File: src/rtl/register_16bit.sv
// register_16bit: WIDTH-bit PIPO hold register, optional even-parity bit p (REGISTER_16BIT_PARITY_EN).
// Latency: 1 clk from i to o/p; rst (async, active-high) forces RESET_VALUE at once.
// Backpressure: none -- every rising edge loads, no enable or handshake.
module register_16bit #(
    parameter int               WIDTH       = 16,
    parameter logic [WIDTH-1:0] RESET_VALUE = '0
) (
    input  logic             clk,
    input  logic             rst,
    input  logic [WIDTH-1:0] i,
    output logic [WIDTH-1:0] o
`ifdef REGISTER_16BIT_PARITY_EN
    ,
    output logic             p
`endif
);

`ifdef REGISTER_16BIT_PARITY_EN
    // Parity shares the data register's block so o and p can never disagree.
    always_ff @(posedge clk or posedge rst) begin
        if (rst) begin
            o <= RESET_VALUE;
            p <= ^RESET_VALUE;
        end else begin
            o <= i;
            p <= ^i;
        end
    end
`else
    always_ff @(posedge clk or posedge rst) begin
        if (rst) begin
            o <= RESET_VALUE;
        end else begin
            o <= i;
        end
    end
`endif

endmodule

File: config.mk
export PLATFORM = asap7
export DESIGN_NAME = register_16bit
export DESIGN_NICKNAME = d
export VERILOG_FILES = /design/src/rtl/register_16bit.sv
export SDC_FILE = /design/constraint.sdc
export NUM_CORES = 1
export LEC_CHECK = 0
export ABC_CLOCK_PERIOD_IN_PS = 112
export BUFFER_PORTS_ARGS = -buffer_cell BUFx4_ASAP7_75t_R
export CAP_MARGIN = 15
export CORE_UTILIZATION = 45
export CORNER = TC
export CTS_CLUSTER_SIZE = 30
export DETAILED_ROUTE_END_ITERATION = 16
export GPL_ROUTABILITY_DRIVEN = 0
export GPL_TIMING_DRIVEN = 1
export PLACE_DENSITY = 0.92
export SYNTH_ARGS = -nofsm -noshare
export SYNTH_HDL_FRONTEND = slang
export SYNTH_SLANG_ARGS = --single-unit
File: constraint.sdc
# times in ps, capacitances in fF
create_clock -name clk -period 112 [get_ports clk]
set_input_delay 16.8 -clock clk [delete_from_list [all_inputs] [get_ports clk]]
set_output_delay 16.8 -clock clk [all_outputs]
set_load 10 [all_outputs]
==> results.md, run 1 <==
| Group | Metric | Reported |
|---|---|---|
| logic synthesis | Area fraction of the dominant cell type after synthesis | 0.8254 |
| logic synthesis | Average footprint of a synthesized cell | 0.2161 um2 |
| clock tree | Setup fix buffers added after clock tree synthesis | 0 |
| clock tree | Max Root-Sink Buffers | 2 |
| logic synthesis | Unique masters post-synth | 3 |
| logic synthesis | Number of register bits inferred by synthesis | 16 |
| logic synthesis | Top cell types by occurrence after synthesis | INVx3_ASAP7_75t_R, DFFASRHQNx1_ASAP7_75t_R, TIEHIx1_ASAP7_75t_R |
| logic synthesis | Syn Std Cell Area | 7.348 um2 |
| run status | Outcome | did not finish |
| clock tree | CTS buffer count | 3 |
| clock tree | Hold_buf cts | 33 |
| place | HPWL Detailed | 110.8 um |
| place | Number of buffers inserted by port buffering | 33 |
| logic synthesis | Synth Instances | 34 |
| run status | First error message | [ERROR DPL-0038] Utilization greater than 100%, impossible to legalize |
| logic synthesis | Asr flop ratio synth | 1.000 |
| clock tree | Number of H-tree levels | 1 |
| run status | Last stage reached | clock tree synthesis |
| floorplan | Top-level port count | 34 |
| floorplan | Die W | 6.040 um |
| floorplan | FP Rows | 14 |
| logic synthesis | Cell type with the highest aggregate area in the netlist | DFFASRHQNx1_ASAP7_75t_R |
| clock tree | Sinks on the clock net | 16 |
| place | Cell count after placement | 110 |
| logic synthesis | Leading cell types by total area after synthesis | DFFASRHQNx1_ASAP7_75t_R, INVx3_ASAP7_75t_R, TIEHIx1_ASAP7_75t_R |
| logic synthesis | Share of the yosys chip area belonging to registers | 0.8254 |
| clock tree | Clock Root Buffer | BUFx2_ASAP7_75t_R |
| clock tree | CTS-repair resized insts | 32 |
| logic synthesis | Most instantiated flip-flop cell in the synthesis netlist | DFFASRHQNx1_ASAP7_75t_R |
| logic synthesis | Count leader, synth | INVx3_ASAP7_75t_R |
| floorplan | Initial standard-cell utilization of the core | 0.4865 |
| floorplan | Die height | 6.040 um |
| logic synthesis | Count of yosys warnings during synthesis | 1 |
==> stage by stage <==
step           TNS [ps]  worst slack (ps)  cell area, um2
2_1_floorplan         0             10.40           8.004
3_3_place_gp     -124.4            -8.311           12.19
3_5_place_dp     -136.8            -9.775           12.19
==> cells by family after synthesis <==
kind of cell	Yosys count	synth area share
buffers and inverters	17	0.1687
DFF	16	0.8254
other	1	0.005952
==> run 2: changes to the inputs <==
--- a/config.mk
+++ b/config.mk
@@ -8,13 +8,13 @@
 export ABC_CLOCK_PERIOD_IN_PS = 112
 export BUFFER_PORTS_ARGS = -buffer_cell BUFx4_ASAP7_75t_R
 export CAP_MARGIN = 15
-export CORE_UTILIZATION = 45
+export CORE_AREA = 1 1 9.1 9.3
 export CORNER = TC
-export CTS_CLUSTER_SIZE = 30
 export DETAILED_ROUTE_END_ITERATION = 16
+export DIE_AREA = 0 0 10.1 10.3
 export GPL_ROUTABILITY_DRIVEN = 0
 export GPL_TIMING_DRIVEN = 1
-export PLACE_DENSITY = 0.92
+export PLACE_DENSITY_LB_ADDON = 0.15
 export SYNTH_ARGS = -nofsm -noshare
 export SYNTH_HDL_FRONTEND = slang
 export SYNTH_SLANG_ARGS = --single-unit
==> run 2 against run 1 <==
Effect of this change: the flow now finishes, with violations (setup timing); synthesized area did not move; synthesized cell count unchanged.
==> results.md, run 2 <==
| Group | Metric | Reported | Change |
|---|---|---|---|
| place | Number of buffers inserted by port buffering | 33 | unchanged |
| drt | Detailed-route DRC error count | 0 |  |
| layout | Most frequent standard cell in the layout excluding fill and tap cells | BUFx2_ASAP7_75t_R |  |
| clock tree | Clock Root Buffer | BUFx2_ASAP7_75t_R | unchanged |
| timing | Final count of pins violating max slew | 0 |  |
| logic synthesis | Share of the yosys chip area belonging to registers | 0.8254 | unchanged |
| timing | Fin worst setup slack | -51.83 ps |  |
| clock tree | Clk pin slew, worst setup/hold paths | 28 ps |  |
| timing | Number of hold violations in the final report | 0 |  |
| pwr | NetSw | 111.9 uW |  |
| layout | Number of diodes added for antenna fixing | 0 |  |
| logic synthesis | Count leader, synth | INVx3_ASAP7_75t_R | unchanged |
| layout | Number of flip-flops in the largest register | 16 |  |
| pwr | Clock power frac | 0.238 |  |
| layout | Share of layout cells above drive strength 1 | 0.7311 |  |
| global routing | Vias in the first global route | 692 |  |
| worst setup path | Worst Setup SP | o[2]$_DFF_PP0_ |  |
| logic synthesis | Cell type with the highest aggregate area in the netlist | DFFASRHQNx1_ASAP7_75t_R | unchanged |
| layout | Net count of the finished layout | 139 |  |
| logic synthesis | Adder-cell share of the synthesized area | 0 | unchanged |
| logic synthesis | Unique masters post-synth | 3 | unchanged |
| drt | Routed vias | 591 |  |
| floorplan | Die W | 10.10 um | was 6.040 um |
| global routing | Largest net degree at the start of global routing | 17 |  |
| pwr | Pleak | 0.01203 uW |  |
| timing | Unrepaired setup endpoints after global routing | true |  |
| worst setup path | Setup CP Type | flip-flop to output pin |  |
| run status | Violations in the final reports | setup timing |  |
| place | Cell count after placement | 142 | was 110 |
| place | Instance area at placement | 13.12 um2 | was 12.19 um2 |
| pwr | Switching power as a share of total power | 0.3371 |  |
| layout | Area growth syn-to-layout | 124.8% |  |
| worst setup path | Critical Path RT | 95 ps |  |
| worst setup path | Data arrival, critical path | 147 ps |  |
| global routing | GRT overflow | 0 |  |
| logic synthesis | Count of yosys warnings during synthesis | 1 | unchanged |
| hold path | Hold worst-path end | o[11]$_DFF_PP0_ |  |
| logic synthesis | Top cell types by occurrence after synthesis | INVx3_ASAP7_75t_R, DFFASRHQNx1_ASAP7_75t_R, TIEHIx1_ASAP7_75t_R | unchanged |
| drt | Via-per-instance ratio | 3.302 |  |
| timing | Time the final worst path needs with I/O delays and setup | 163.8 ps |  |
| logic synthesis | Synth Instances | 34 | unchanged |
| logic synthesis | Leading cell types by total area after synthesis | DFFASRHQNx1_ASAP7_75t_R, INVx3_ASAP7_75t_R, TIEHIx1_ASAP7_75t_R | unchanged |
| pwr | P per Cell Area | 20100 nW/um2 |  |
| pwr | Worst IR drop on VDD | 2.679 mV |  |
| hold path | Number of cells traversed by the worst hold path | 3 |  |
| drt | Number of DRC violations after detailed-routing iteration 0 | 2 |  |
| logic synthesis | Number of register bits inferred by synthesis | 16 | unchanged |
| drt | Wire length per cell | 0.8659 um |  |
| timing | Fin crit share | 1.463 |  |
| floorplan | Initial standard-cell utilization of the core | 0.1127 | was 0.4865 |
| floorplan | Top-level port count | 34 | unchanged |
| logic synthesis | Combinational family with the most area after synthesis | buffers and inverters | unchanged |
| timing | Finish-stage setup viols | 16 |  |
| logic synthesis | Synthesized-area fraction occupied by xor and xnor cells | 0 | unchanged |
| pwr | Portion of total power attributed to sequential cells | 0.442 |  |
| layout | Register bank with the most flops | o |  |
| clock tree | Max Root-Sink Buffers | 2 | unchanged |
| clock tree | Setup fix buffers added after clock tree synthesis | 0 | unchanged |
| worst setup path | Kind of start point of the critical path | flip-flop |  |
| clock tree | Number of H-tree levels | 1 | unchanged |
| global routing | Wire length of the first global-routing pass | 269 um |  |
| hold path | Worst min-delay path category | input pin to flip-flop |  |
| global routing | Gr usage total | 0.02137 |  |
| drt | Wire length reported by the detailed router | 155 um |  |
| hold path | Startpoint of the lowest-slack hold path | i[11] |  |
| floorplan | FP Rows | 30 | was 14 |
| place | Worst-case setup slack after placement | -9.426 ps | was -9.775 ps |
| clock tree | CTS buffer count | 3 | unchanged |
| clock tree | Sinks on the clock net | 16 | unchanged |
| pwr | Proportion of power drawn by combinational gates | 0.320 |  |
| pwr | Post-route total power | 332.1 uW |  |
| layout | Final cell count without fillers | 179 |  |
| pwr | Int Power | 220.2 uW |  |
| logic synthesis | Area share of and/or/nand/nor cells after synthesis | 0 | unchanged |
| floorplan | Core Area | 65.17 um2 |  |
| worst setup path | Kind of end point of the critical path | output pin |  |
| logic synthesis | Most instantiated flip-flop cell in the synthesis netlist | DFFASRHQNx1_ASAP7_75t_R | unchanged |
| drt | Antenna viol nets, final | 0 |  |
| layout | Finished Cell Area | 16.52 um2 |  |
| layout | Registers with the most flip-flops | o (16) |  |
| layout | Leading cell types in the layout, fill and taps excluded | BUFx2_ASAP7_75t_R, INVx3_ASAP7_75t_R, BUFx4_ASAP7_75t_R |  |
| timing | Slew at the pin closest to its max-slew limit | 47.86 ps |  |
| logic synthesis | Syn Std Cell Area | 7.348 um2 | unchanged |
| place | HPWL Detailed | 120.6 um | was 110.8 um |
| run status | Outcome | finished, violations left | was did not finish |
| logic synthesis | Compound-cell area share of the yosys netlist | 0 | unchanged |
| logic synthesis | Asr flop ratio synth | 1.000 | unchanged |
| timing | Maximum operating frequency | 6104 MHz |  |
| layout | Area used by multi-input combinational logic | 0 um2 |  |
| logic synthesis | Area fraction of the dominant cell type after synthesis | 0.8254 | unchanged |
| worst setup path | Critical Path Fanout Max | 1 |  |
| layout | Number of multi-input combinational cells | 0 |  |
| clock tree | TritonCTS clock tree | done |  |
| job | Max cap viols | 0 |  |
| drt | Router iterations before antenna repair | 3 |  |
| floorplan | Die height | 10.30 um | was 6.040 um |
| floorplan | Full die area | 104.0 um2 |  |
| layout | Final core utilization | 0.2535 |  |
| logic synthesis | Average footprint of a synthesized cell | 0.2161 um2 | unchanged |
| layout | Layout fillers | 309 |  |
| timing | Relative slew slack | 0.8504 |  |
[run 2: cell counts after synthesis]
No cell type changed its count.
[run 2: power by group through the flow]
stage / registers [uW] / logic [uW] / clock network, uW
final: 147 / 106 / 79.1
after global routing: 147 / 110 / 91.7
after CTS: 147 / 107 / 86.5
after detailed placement: 151 / 78.5 / 0
after global placement: 151 / 78.4 / 0
after floorplan: 151 / 44.9 / 0
[run 2: worst max path at each step]
stage | slack, ps | to
finish | -52 | o[2]
global route | -59 | o[2]
CTS | -55 | o[2]
detailed placement | -9 | o[6]
global placement | -9 | o[2]
floorplan | 10 | o[0]
[run 2: cell families (layout without fill, tap and decap cells)]
| group | Yosys count | in the layout |
|---|---|---|
| DFF | 16 | 16 |
| other | 1 | 16 |
| buffers and inverters | 17 | 87 |
[run 2: routing by layer]
layer / part of all wire / global-route usage / routed length, um
M2: 0.32 / 0.03501 / 50
M3: 0.46 / 0.03891 / 71
M4: 0.12 / 0.01752 / 19
M5: 0.090 / 0.01510 / 14
M6: 0 / 0 / 0
M7: 0 / 0 / 0
[run 2: timing repair]
item	in CTS	in global routing
hold buffers	34	0
hold endpoints to repair	32	0
gates resized for setup	32	0
setup endpoints to repair	16	16
[run 2: critical path, cell delays in order, from the launching register on]
cell and delay, ps:
DFFASRHQNx1_ASAP7_75t_R 69, INVx3_ASAP7_75t_R 11, BUFx6f_ASAP7_75t_R 23
[run 2: final cells by class]
class	instances	area, um2	area share
Timing Repair Buffer	67	6.546	0.3963
Sequential cell	16	6.065	0.3672
Tap cell	60	1.750	0.1059
Inverter	17	1.239	0.07502
Tie cell	16	0.6998	0.04237
Clock buffer	3	0.2187	0.01324
[run 2: through the flow]
stage	hold WS [ps]	TNS (ps)
finish	11.45	-800.1
global route	6.729	-915.3
CTS	8.192	-853.3
detailed placement	29.40	-133.1
global placement	29.35	-132.5
floorplan	6.424	0
No activity file was read; power rests on OpenSTA's default activity.
==> run 3: changes to the inputs <==
--- a/config.mk
+++ b/config.mk
@@ -15,6 +15,7 @@
 export GPL_ROUTABILITY_DRIVEN = 0
 export GPL_TIMING_DRIVEN = 1
 export PLACE_DENSITY_LB_ADDON = 0.15
+export SKIP_CTS_REPAIR_TIMING = 1
 export SYNTH_ARGS = -nofsm -noshare
 export SYNTH_HDL_FRONTEND = slang
 export SYNTH_SLANG_ARGS = --single-unit
==> run 3 against run 2 <==
Effect of this change: the run still ends with setup timing unresolved; critical path depth did not move; sequential cell count unchanged; routed wire length is 0.65% higher; critical endpoint unchanged; cell area unchanged.
==> results.md, run 3 (synthesis gave the netlist of run 2 again) <==
| Group | Metric | Reported | Change |
|---|---|---|---|
| run status | Outcome | finished, violations left | unchanged |
| run status | Violations in the final reports | setup timing | unchanged |
| timing | Fin crit share | 1.463 | about the same |
| place | Instance area at placement | 13.12 um2 | unchanged |
| drt | Routed vias | 587 | was 591 |
| place | HPWL Detailed | 120.6 um | unchanged |
| pwr | Worst IR drop on VDD | 2.677 mV | was 2.679 mV |
| drt | Antenna viol nets, final | 0 | unchanged |
| pwr | Clock power frac | 0.238 | about the same |
| layout | Leading cell types in the layout, fill and taps excluded | BUFx2_ASAP7_75t_R, INVx3_ASAP7_75t_R, BUFx4_ASAP7_75t_R | unchanged |
| timing | Fin worst setup slack | -51.86 ps | was -51.83 ps |
| global routing | Vias in the first global route | 508 | was 692 |
| drt | M4 Routed Length | 16 um | was 19 um |
| worst setup path | Critical Path Fanout Max | 1 | unchanged |
| pwr | Post-route total power | 332.1 uW | about the same |
| layout | Net count of the finished layout | 139 | unchanged |
| drt | Router iterations before antenna repair | 3 | unchanged |
| drt | Via-per-instance ratio | 3.279 | was 3.302 |
| global routing | Largest net degree at the start of global routing | 17 | unchanged |
| clock tree | TritonCTS clock tree | done | unchanged |
| timing | Maximum operating frequency | 6103 MHz | was 6104 MHz |
| floorplan | FP Rows | 30 | unchanged |
| worst setup path | Critical Path RT | 95 ps | about the same |
| layout | Area used by multi-input combinational logic | 0 um2 | unchanged |
| worst setup path | Kind of end point of the critical path | output pin | unchanged |
| layout | Most frequent standard cell in the layout excluding fill and tap cells | BUFx2_ASAP7_75t_R | unchanged |
| pwr | Portion of total power attributed to sequential cells | 0.442 | about the same |
| timing | Unrepaired setup endpoints after global routing | true | unchanged |
| clock tree | Max Root-Sink Buffers | 2 | unchanged |
| layout | Area growth syn-to-layout | 124.8% | unchanged |
| timing | Time the final worst path needs with I/O delays and setup | 163.9 ps | was 163.8 ps |
| layout | Final cell count without fillers | 179 | unchanged |
| global routing | Wire length of the first global-routing pass | 235 um | was 269 um |
| timing | Finish-stage setup viols | 16 | unchanged |
| clock tree | Clock Root Buffer | BUFx2_ASAP7_75t_R | unchanged |
| floorplan | Die height | 10.30 um | unchanged |
| worst setup path | Kind of start point of the critical path | flip-flop | unchanged |
| timing | WHS | 11.33 ps | was 11.45 ps |
| drt | M2 wire length | 54 um | was 50 um |
| worst setup path | Data arrival, critical path | 147 ps | about the same |
| worst setup path | Top Family by Delay on Critical Path | flip-flops | unchanged |
| drt | Number of DRC violations after detailed-routing iteration 0 | 3 | was 2 |
| timing | Final count of pins violating max slew | 0 | unchanged |
| place | Number of buffers inserted by port buffering | 33 | unchanged |
| clock tree | Sinks on the clock net | 16 | unchanged |
| layout | Number of multi-input combinational cells | 0 | unchanged |
| global routing | Gr usage total | 0.01946 | was 0.02137 |
| pwr | Int Power | 220.2 uW | about the same |
| clock tree | Number of H-tree levels | 1 | unchanged |
| clock tree | Clk pin slew, worst setup/hold paths | 28 ps | about the same |
| worst setup path | Worst path buffer plus inverter count | 2 | unchanged |
| timing | Relative slew slack | 0.8504 | about the same |
| hold path | Worst min-delay path category | input pin to flip-flop | unchanged |
| pwr | P per Cell Area | 20100 nW/um2 | about the same |
| pwr | Pleak | 0.01203 uW | unchanged |
| place | Worst-case setup slack after placement | -9.426 ps | unchanged |
| floorplan | Die W | 10.10 um | unchanged |
| job | Max cap viols | 0 | unchanged |
| layout | Finished Cell Area | 16.52 um2 | unchanged |
| drt | M3 Routed Length | 71 um | unchanged |
| global routing | GRT overflow | 0 | unchanged |
| clock tree | CTS buffer count | 3 | unchanged |
| timing | Number of hold violations in the final report | 0 | unchanged |
| layout | Number of diodes added for antenna fixing | 0 | unchanged |
| drt | Detailed-route DRC error count | 0 | unchanged |
| pwr | NetSw | 111.9 uW | about the same |
| pwr | Proportion of power drawn by combinational gates | 0.320 | about the same |
| floorplan | Full die area | 104.0 um2 | unchanged |
| layout | Registers with the most flip-flops | o (16) | unchanged |
| drt | Wire length per cell | 0.8715 um | was 0.8659 um |
| floorplan | Initial standard-cell utilization of the core | 0.1127 | unchanged |
| layout | Share of layout cells above drive strength 1 | 0.7311 | unchanged |
| timing | Slew at the pin closest to its max-slew limit | 47.88 ps | was 47.86 ps |
| place | Cell count after placement | 142 | unchanged |
| worst setup path | Setup CP Type | flip-flop to output pin | unchanged |
| drt | Top Metal Used | M5 | unchanged |
| drt | Wire length reported by the detailed router | 156 um | was 155 um |
| worst setup path | Worst-path cell chain | INVx3 -> BUFx6f | unchanged |
| worst setup path | Slowest-stage cell, CP | DFFASRHQNx1_ASAP7_75t_R | unchanged |
| worst setup path | Worst stage delay on the critical path | 69 ps | about the same |
| layout | Register bank with the most flops | o | unchanged |
| layout | Number of flip-flops in the largest register | 16 | unchanged |
| floorplan | Top-level port count | 34 | unchanged |
| pwr | Switching power as a share of total power | 0.3370 | was 0.3371 |
| floorplan | Core Area | 65.17 um2 | unchanged |
run 3: cell counts in the layout (fill, tap and decap cells not counted):
No cell type changed its count.
run 3: layout make-up:
type	count	area [um2]
Tap cell	60	1.750
Tie cell	16	0.6998
Clock buffer	3	0.2187
Sequential cell	16	6.065
Inverter	17	1.239
Fill cell	310	48.65
Timing Repair Buffer	67	6.546
run 3: layer usage:
layer,global-route usage,up-vias
M1,-,238
M2,0.03394,292
M3,0.03218,37
M4,0.01513,20
M5,0.01669,0
M6,0,0
M7,0,-
run 3: worst paths after layout:
path                       slack (ps)              end      startpoint  cells past startpoint
max in group asynchronous          74   o[0]$_DFF_PP0_             rst                      4
worst min-delay path               11  o[11]$_DFF_PP0_           i[11]                      3
worst max-delay path              -52             o[2]  o[2]$_DFF_PP0_                      2
min in group asynchronous          19   o[8]$_DFF_PP0_             rst                      4
run 3: through the flow:
step | TNS (ps) | utilization
after floorplan | 0 | -
after global placement | -132.5 | 0.2013
after detailed placement | -133.1 | 0.2013
after CTS | -1014 | 0.2047
after global routing | -915.5 | 0.2535
final | -799.9 | 0.2535
run 3: power by group through the flow:
stage               clock network [uW]  registers [uW]  logic [uW]
finish                            79.1             147         106
global route                      91.7             147         110
CTS                               86.5             147        78.6
detailed placement                   0             151        78.5
global placement                     0             151        78.4
floorplan                            0             151        44.9
